===== config.mk =====
export PLATFORM = asap7
export DESIGN_NAME = serial_adder_ctrl
export DESIGN_NICKNAME = d
export VERILOG_FILES = /design/src/rtl/serial_adder_ctrl.sv
export SDC_FILE = /design/constraint.sdc
export NUM_CORES = 1
export LEC_CHECK = 0
export ABC_AREA = 1
export BUFFER_PORTS_ARGS = -buffer_cell BUFx2_ASAP7_75t_R
export CAP_MARGIN = 20
export CORE_MARGIN = 1
export CORE_UTILIZATION = 35
export CORNER = WC
export CTS_CLUSTER_SIZE = 24
export DETAILED_ROUTE_END_ITERATION = 6
export PLACE_DENSITY = 0.58
export SLEW_MARGIN = 20
export SYNTH_ARGS = -nofsm -noshare
export SYNTH_HDL_FRONTEND = slang
export SYNTH_SLANG_ARGS = --single-unit
export TNS_END_PERCENT = 30

===== constraint.sdc =====
# times in ps, capacitances in fF
create_clock -name clk -period 950 [get_ports clk]
set_clock_uncertainty 10 [all_clocks]
set_input_delay 0 -clock clk [delete_from_list [all_inputs] [get_ports clk]]
set_output_delay 0 -clock clk [all_outputs]
set_load 5 [all_outputs]

===== src/rtl/serial_adder_ctrl.sv =====
// Bit-serial add/subtract sequencer driving one shared external 1-bit full adder,
// LSB first, one bit per clock, with start/busy/done handshake and result flags.
//
// state  | meaning
// S_IDLE | waiting for start; adder inputs held at 0
// S_RUN  | one operand bit pair per clock through the external adder
// S_DONE | one-cycle done pulse; result/carry_out/overflow valid
module serial_adder_ctrl #(
  parameter int WIDTH = 8
) (
  input  logic             clk,
  input  logic             rst,
  input  logic             start,
  input  logic             sub,
  input  logic [WIDTH-1:0] op_a,
  input  logic [WIDTH-1:0] op_b,
  output logic             bit_a,
  output logic             bit_b,
  output logic             bit_cin,
  input  logic             bit_sum,
  input  logic             bit_cout,
  output logic             busy,
  output logic             done,
  output logic [WIDTH-1:0] result,
  output logic             carry_out,
  output logic             overflow
);

  localparam int CNT_W = $clog2(WIDTH);
  localparam logic [CNT_W-1:0] CNT_LAST = CNT_W'(WIDTH - 1);

  typedef enum logic [1:0] {
    S_IDLE = 2'd0,
    S_RUN  = 2'd1,
    S_DONE = 2'd2
  } state_t;

  state_t             state_q, state_d;
  logic [WIDTH-1:0]   a_sh_q, a_sh_d;
  logic [WIDTH-1:0]   b_sh_q, b_sh_d;
  logic               carry_q, carry_d;
  logic [CNT_W-1:0]   count_q, count_d;
  logic [WIDTH-1:0]   result_q, result_d;
  logic               carry_out_q, carry_out_d;
  logic               overflow_q, overflow_d;
  logic               busy_q, busy_d;
  logic               done_q, done_d;
  logic               in_run;

  assign in_run  = (state_q == S_RUN);
  assign bit_a   = in_run & a_sh_q[0];
  assign bit_b   = in_run & b_sh_q[0];
  assign bit_cin = in_run & carry_q;

  always_comb begin
    state_d     = state_q;
    a_sh_d      = a_sh_q;
    b_sh_d      = b_sh_q;
    carry_d     = carry_q;
    count_d     = count_q;
    result_d    = result_q;
    carry_out_d = carry_out_q;
    overflow_d  = overflow_q;
    busy_d      = 1'b0;
    done_d      = 1'b0;

    case (state_q)
      S_IDLE: begin
        if (start) begin
          // Subtraction is A + ~B + 1: invert B and seed the carry with 1.
          a_sh_d      = op_a;
          b_sh_d      = sub ? ~op_b : op_b;
          carry_d     = sub;
          count_d     = '0;
          result_d    = '0;
          carry_out_d = 1'b0;
          overflow_d  = 1'b0;
          busy_d      = 1'b1;
          state_d     = S_RUN;
        end
      end

      S_RUN: begin
        result_d = {bit_sum, result_q[WIDTH-1:1]};
        carry_d  = bit_cout;
        a_sh_d   = a_sh_q >> 1;
        b_sh_d   = b_sh_q >> 1;
        if (count_q == CNT_LAST) begin
          // carry_q is the carry into the MSB here, so xor with carry-out gives signed overflow.
          carry_out_d = bit_cout;
          overflow_d  = carry_q ^ bit_cout;
          done_d      = 1'b1;
          state_d     = S_DONE;
        end else begin
          count_d = count_q + CNT_W'(1);
          busy_d  = 1'b1;
        end
      end

      S_DONE: begin
        state_d = S_IDLE;
      end

      default: begin
        state_d = S_IDLE;
      end
    endcase
  end

  always_ff @(posedge clk) begin
    if (rst) begin
      state_q     <= S_IDLE;
      a_sh_q      <= '0;
      b_sh_q      <= '0;
      carry_q     <= 1'b0;
      count_q     <= '0;
      result_q    <= '0;
      carry_out_q <= 1'b0;
      overflow_q  <= 1'b0;
      busy_q      <= 1'b0;
      done_q      <= 1'b0;
    end else begin
      state_q     <= state_d;
      a_sh_q      <= a_sh_d;
      b_sh_q      <= b_sh_d;
      carry_q     <= carry_d;
      count_q     <= count_d;
      result_q    <= result_d;
      carry_out_q <= carry_out_d;
      overflow_q  <= overflow_d;
      busy_q      <= busy_d;
      done_q      <= done_d;
    end
  end

  assign busy      = busy_q;
  assign done      = done_q;
  assign result    = result_q;
  assign carry_out = carry_out_q;
  assign overflow  = overflow_q;

endmodule


==> results of run 1 <==
synthesized netlist by cell type (all sizes together):
| cell type | n |
|---|---|
| OR2 | 1 |
| OA21 | 5 |
| OAI21 | 3 |
| AND3 | 2 |
| NAND2 | 5 |
| INV | 27 |
| XOR2 | 2 |
| XNOR2 | 7 |
| AND2 | 21 |
| AOI211 | 14 |
| NOR3 | 1 |
| NOR2 | 21 |
| AOI21 | 7 |
| AO21 | 15 |
| AO22 | 8 |
| DFFHQN | 34 |
| BUF | 9 |
logic make-up after synthesis:
logic type             count (synthesis)  share of synthesized area (%)
AO/OA/AOI/OAI                         52                          26.43
AND/OR/NAND/NOR                       51                          19.08
buffers and inverters                 36                          9.043
flip-flops                            34                          39.67
XOR/XNOR                               9                          5.776
flip-flops by register name, summed over array words and instances (netlist names):
name       cells
a_sh_q         8
b_sh_q         8
busy           1
carry_out      1
carry_q        1
count_q        3
done           1
overflow       1
result         8
state_q        2
metal layers:
layer	global-route usage [%]	vias up	routed length [um]	part of all wire (%)
M1	-	734	-	-
M2	11.35	855	189	46
M3	9.063	56	172	42
M4	2.240	23	27	6.6
M5	2.405	0	22	5.3
M6	0	0	0	0
M7	0	-	0	0
per-stage QoR:
stage	setup WS, ps	power [mW]	instances	area [um2]
floorplan	640.5	0.05136	182	24.99
global placement	576.3	0.05342	269	28.43
detailed placement	573.7	0.05338	269	28.43
CTS	527.7	0.07533	316	32.03
global route	511.3	0.07735	317	32.11
finish	533.6	0.07479	317	32.11
critical path, stage by stage, from the launching register on:
cell and delay (ps):
DFFHQNx1 101, INVx3 23, NOR2x2 76, INVx3 54, NOR2x1 26, BUFx2 48
power groups by stage:
stage	Sequential (mW)	Combinational (mW)	Clock [mW]
2_1_floorplan	0.0389	0.0124	0
3_3_place_gp	0.0392	0.0143	0
3_5_place_dp	0.0391	0.0143	0
4_1_cts	0.0377	0.0165	0.0211
5_1_grt	0.0379	0.0174	0.0221
6_report	0.0377	0.0164	0.0207
worst paths after layout:
path / start / end / slack (ps) / cells after the start
hold reg to reg: a_sh_q[5] / a_sh_q[5] / 73 / 1
setup / recovery: state_q[1] / bit_a / 534 / 5
hold / removal: bit_cout / carry_out / 6 / 5
setup reg to reg: state_q[1] / carry_q / 564 / 7
layout make-up:
| type | count | area (um2) |
|---|---|---|
| multi-input combinational | 112 | 12.82 |
| sequential | 34 | 9.914 |
| inverter | 27 | 1.327 |
| tap | 60 | 1.750 |
| clock buffer | 8 | 0.7582 |
| fill | 363 | 35.69 |
| timing repair buffer | 76 | 5.540 |
==> run summary, run 1 <==
The combinational group share of total power is a little over a fifth. The placeable core region came out at about 68 um2. The clock sink count came out at 34. The worst hold path belongs to the class input pin to flop. The maximum fanout along the worst path came out at 28. The normalized max-slew margin is around two fifths.

The final number of setup-violating endpoints is 0. The number of hold violations in the final report came out at 0. Detailed placement ended at an HPWL of roughly 280 um. The final-layout setup total negative slack came out at 0 ps. The clock root buffer master is BUFx2.

The top cell type by area accounts for 39.67% of the synthesized area. The via count of the first global-routing pass is 1,721. The initial core utilization came out at a little under two fifths. The deepest level of the CTS H-tree is 2. The minimum clock period after layout came out at 416.4 ps. Data on the critical path arrives at its endpoint at approximately 410 ps. The post-detailed-routing wire length is 412 um.

The flow ran to the end, and the final reports show no timing, DRC or antenna violations. The average vias per placed instance is around 5.3. Setup repair after global routing left no endpoint under its margin. The worst hold slack came out at roughly 6.2 ps. The count of yosys warnings during synthesis is 1.

The total of flip-flops plus latches after synthesis is 34. The mean area per synthesized cell is around 0.14 um2. Cells with a size suffix above 1 make up 52.92% of the layout. The count of instances resized after the clock tree is built came out at 0.

For this run the aggregate overflow at the end of global routing stands at 0. STA classifies the critical path endpoint as a primary output. The first-pass GRT wire length is between 700 and 800 um. The floorplan step defined a die boundary enclosing 109.2 um2.

Summed over all instances, the cell type with the most area after synthesis is DFFHQNx1. The switching power came out at between 0.02 and 0.025 mW. The portion of the clock cycle consumed by the worst path in the final layout is a little over two fifths.

Buffers inserted during clock tree synthesis total 5. The largest net degree at the start of global routing came out at 29. The maximum achievable frequency came out at about 2400 MHz.

The distinct cell type count after synthesis is 23. Dividing total power by cell area gives a power density of between 2000 and 2500 mW/mm2. The part of the power in registers came out at 50.5%. Clock-pin slew was measured on the worst setup and hold paths at roughly 49 ps. The clock group share of total power is 27.6%.

The type of the setup path with the least slack is flop to primary output. The number of vias in the routed layout came out at between 1,500 and 2,000. At the pin with the least slew margin, the transition time is 186.7 ps. Cell internal power was estimated by the tool at about 0.054 mW. The library cells used most frequently in the layout, excluding fill and tap cells, are 82 x BUFx2, 34 x DFFHQNx1, 23 x INVx1.

The count of pins over their slew limit is 0. For this run, design rule violations remaining after detail routing come to 0. The clock tree buffer depth is 2. The number of cells produced by synthesis came out at between 150 and 200. The floorplan has 30 rows.

The number of violations of the max-capacitance limit came out at 0. The net count after synthesis is between 200 and 250. For this run, the detailed router's first-pass iteration total came to 2. The weighted congestion at the end of routability-driven global placement is between 0.5 and 0.6.

The leakage power total came out at ~370 nW. The horizontal extent of the die is between 10 and 15 um. Clock latency on the worst-skew pair, taken at its later pin, is approximately 77 ps. The maximum resistive drop on vdd came out at 0.6064 mV. STA classifies the critical path startpoint as a flop. The leading cell type in the layout, fill and taps excluded is BUFx2. TritonCTS built the clock tree. The number of top-level pins came out at 37. Measured along the y axis, the die boundary spans ~10 um.

In the post-synthesis netlist, the biggest area contributors are DFFHQNx1 40%, AOI211x1 9.8%, AND2x2 7.4%, NOR2x1 6.0%, AO21x1 5.3%. The post-synthesis instance area came out at approximately 25 um2. Global routing consumed, over all layers together, slightly above 5% of the routing resources. Cells fill 47.35% of the core in the end. The sequential fraction of the synthesis area came out at approximately 40%. The count of nets after finishing is between 200 and 300. The remaining antenna violation count is 0. The count of hold-fix buffers inserted at cts is 39. The antenna diode instance count came out at 0. The post-CTS setup-driven buffer insertion count is 0.

The net switching share of the total power came out at a little over a quarter. The count of buffers added on input and output ports is 36. The required time of the critical path came out at about 940 ps. The DRC marker count from the first detailed-route iteration came out at 32. The detailed-route wire length per cell came out at 1.300 um. Relative to the synthesized area, the layout overhead comes to 28.47%.
Note: power is estimated with default switching activity, not from simulation.
==> run 2: changes to the inputs <==
clock period = 430 ps   (was 950 ps; I/O delays follow)
==> run 2 against run 1 <==
Effect of this change:
- register-to-register slack worse by 510 ps
- non-clock buffer count increased by 4
- flip-flop and latch count stayed put
- clock power up 130%
- setup slack lost 480 ps
- cell count is 0.95% higher
- wire length is 0.97% lower
- critical path depth grew 1
- count of clock-buffer cells in the layout decreased by 1
- sequential power increased by 120%
- worst hold slack gained 0.99 ps
- global-route usage hardly changed
- critical path type is now flop to flop
- critical endpoint is now result[7]
==> run summary, run 2 (synthesized netlist as in run 1, its figures left out) <==
Result of the run: complete, no violations (unchanged). The DRC marker count from the first detailed-route iteration is 9 (was 32). The half-perimeter wire length after placement came out at 291.5 um (was 282.3 um).

The class of the most critical hold timing path is input pin to flop (unchanged). The clock root buffer master is BUFx2 (unchanged). The quantity of I/O buffers inserted on ports is 36 (unchanged). The normalized max-slew margin is 44.07% (was 41.67%). The final-layout setup total negative slack is 0 ps (unchanged). The TritonCTS clock tree is done (unchanged). The weighted congestion at the end of routability-driven global placement came out at 0.4989 (was 0.5007). The count of hold-fix buffers inserted at cts is 41 (was 39). The path depth of the worst reg2reg path came out at 6 (was 7). The number of vias in the routed layout came out at 1,692 (was 1,668). The maximum achievable frequency came out at about 2600 MHz. The placeable core region is 67.80 um2 (unchanged). The global-route total usage across every layer came to 5.064% (was 5.082%). The antenna diode instance count is 0 (unchanged). The average vias per placed instance is 5.288 (was 5.262). The cell count of the worst hold path is 6 (was 5). The portion of the clock cycle consumed by the worst path in the final layout came out at 88.15%.

The count of pins over their slew limit came to 0 (unchanged). The final cell utilization of the core came out at 47.81% (was 47.35%). The maximum fanout along the worst path is 17 (was 28). The detailed-route wire length per cell came out at 1.275 um (was 1.300 um). The deepest level of the CTS H-tree is 2 (unchanged). Worst-path cell chain: INVx3 -> NOR2x2 -> BUFx2 -> AND2x2 -> AO22x2 -> BUFx2 (was INVx3 -> NOR2x2 -> INVx3 -> NOR2x1 -> BUFx2). The number of rows created at floorplan is 30 (unchanged). The clock transition at the registers of the reported paths came out at 47 ps (was 49 ps). The number of hold violations in the final report is 0 (unchanged). The largest net degree at the start of global routing is 28 (was 29). The critical path's most frequent cell is BUFx2 (was INVx3). The post-CTS setup-driven buffer insertion count is 0 (unchanged).

The count of instances resized after the clock tree is built is 0 (unchanged). The destination of the worst register-to-register timing path is result[7] (was carry_q). The length of routed M3 wiring came out at 171 um (was 172 um).

The number of top-level pins is 37 (unchanged). The first-pass iteration count of the detailed router came out at 2 (unchanged). The die height is 10.45 um (unchanged). The hold path endpoint is overflow (was carry_out). The clock sink count came to 34 (unchanged). The pin slew with the least headroom to its limit came out at 179.0 ps (was 186.7 ps).

The leading cell type in the layout, fill and taps excluded is BUFx2 (unchanged). The number of violations of the max-capacitance limit is 0 (unchanged). The number of buffer and inverter instances along the worst setup path came out at 3 (unchanged). The post-placement worst setup slack came out at 79.59 ps (was 573.7 ps).

The start point of the critical path is state_q[1] (unchanged). The post-detailed-routing wire length came out at 408 um (was 412 um). The type of the setup path with the least slack is flop to flop (was flop to primary output). The count of nets after finishing was 282 (was 278). The clock buffer count from CTS was 5 (unchanged). The via count of the first global-routing pass came to 1,688 (was 1,721). The startpoint of the most critical hold path is bit_cout (unchanged).

The total power is 0.1679 mW (was 0.07479 mW). The kind of start point of the critical path was a flop (unchanged). The detailed-route DRC error count came out at 0 (unchanged). The insertion delay of the later-clocked pin in the worst-skew pair is 76 ps (was 77 ps). The area added between synthesis and finish is 29.70% (was 28.47%). The register-to-register setup slack is 51 ps (was 564 ps). The origin of the critical flop-to-flop path is state_q[1] (unchanged). The area enclosed by the die boundary came out at 109.2 um2 (unchanged).

The required time of the critical path came out at 478 ps (was 940 ps). The remaining antenna violation count is 0 (unchanged). The data arrival time of the critical path is 427 ps (was 406 ps).

The worst hold slack came out at 7.227 ps (was 6.239 ps). The delay of the slowest critical-path stage came to 101 ps (about the same). Unrepaired setup endpoints after global routing: false (unchanged).

Most frequent cells in the layout: 85 x BUFx2, 34 x DFFHQNx1, 23 x INVx1 (was 82 x BUFx2, 34 x DFFHQNx1, 23 x INVx1). The clock tree buffer depth is 2 (unchanged). The fraction of final layout cells sized beyond drive strength 1 came out at 53.46% (was 52.92%).

The horizontal extent of the die came out at 10.45 um (unchanged). The kind of cell adding the most delay to the critical path is buffers and inverters (unchanged). The minimum clock period after layout came out at between 300 and 400 ps.

The slowest library cell on the worst path is DFFHQNx1 (unchanged). The overflow left after global routing came out at 0 (unchanged). The capturing element type of the critical path is a flop (was primary output). The power density over cell area came out at 5180 mW/mm2 (was 2330 mW/mm2). The routed wire length on M4 came out at 32 um (was 27 um).

The leakage power total came to 375.7 nW (was 369.2 nW). The first-pass GRT wire length is 711 um (was 705 um). The wire length on M2 is 187 um (was 189 um).

The final number of setup-violating endpoints is 0 (unchanged). The maximum resistive drop on vdd is 1.490 mV (was 0.6064 mV). The worst path setup slack after routing came out at 50.96 ps (was 533.6 ps). The initial core utilization came out at 36.86% (unchanged).
run 2: where the power goes:
part,internal [mW],switching (mW)
registers,0.0796,0.00357
logic,0.0185,0.0177
clock network,0.0245,0.0237
run 2: area by class of cell:
| type | count | area (um2) |
|---|---|---|
| Inverter | 27 | 1.327 |
| Sequential cell | 34 | 9.914 |
| Clock buffer | 7 | 0.7727 |
| Fill cell | 397 | 35.39 |
| Tap cell | 60 | 1.750 |
| Multi-Input combinational cell | 112 | 12.82 |
| Timing Repair Buffer | 80 | 5.832 |
run 2: routing by layer:
layer	part of all wire, %	up-vias	GRT usage [%]
M7	0	-	0
M6	0	0	0
M5	3.9	0	2.024
M4	7.8	22	2.461
M3	42	66	8.665
M2	46	863	11.86
M1	-	741	-
run 2: worst max-delay path by stage:
stage	end	slack, ps	cells after the start
after detailed placement	result[0]	80	5
after floorplan	carry_out	121	5
after global routing	result[7]	36	6
final	result[7]	51	6
after global placement	result[7]	82	5
after CTS	result[7]	49	6
run 2: worst min-delay path: stages:
cell,delay [ps]
BUFx2,23
BUFx2,30
NAND2x1,16
AOI21x1,16
OAI21x1,21
NOR2x2,14
run 2: stage by stage:
step                cells  instance area (um2)
floorplan             182                24.99
CTS                   320                32.41
global placement      272                28.65
finish                320                32.41
global route          320                32.41
detailed placement    272                28.65
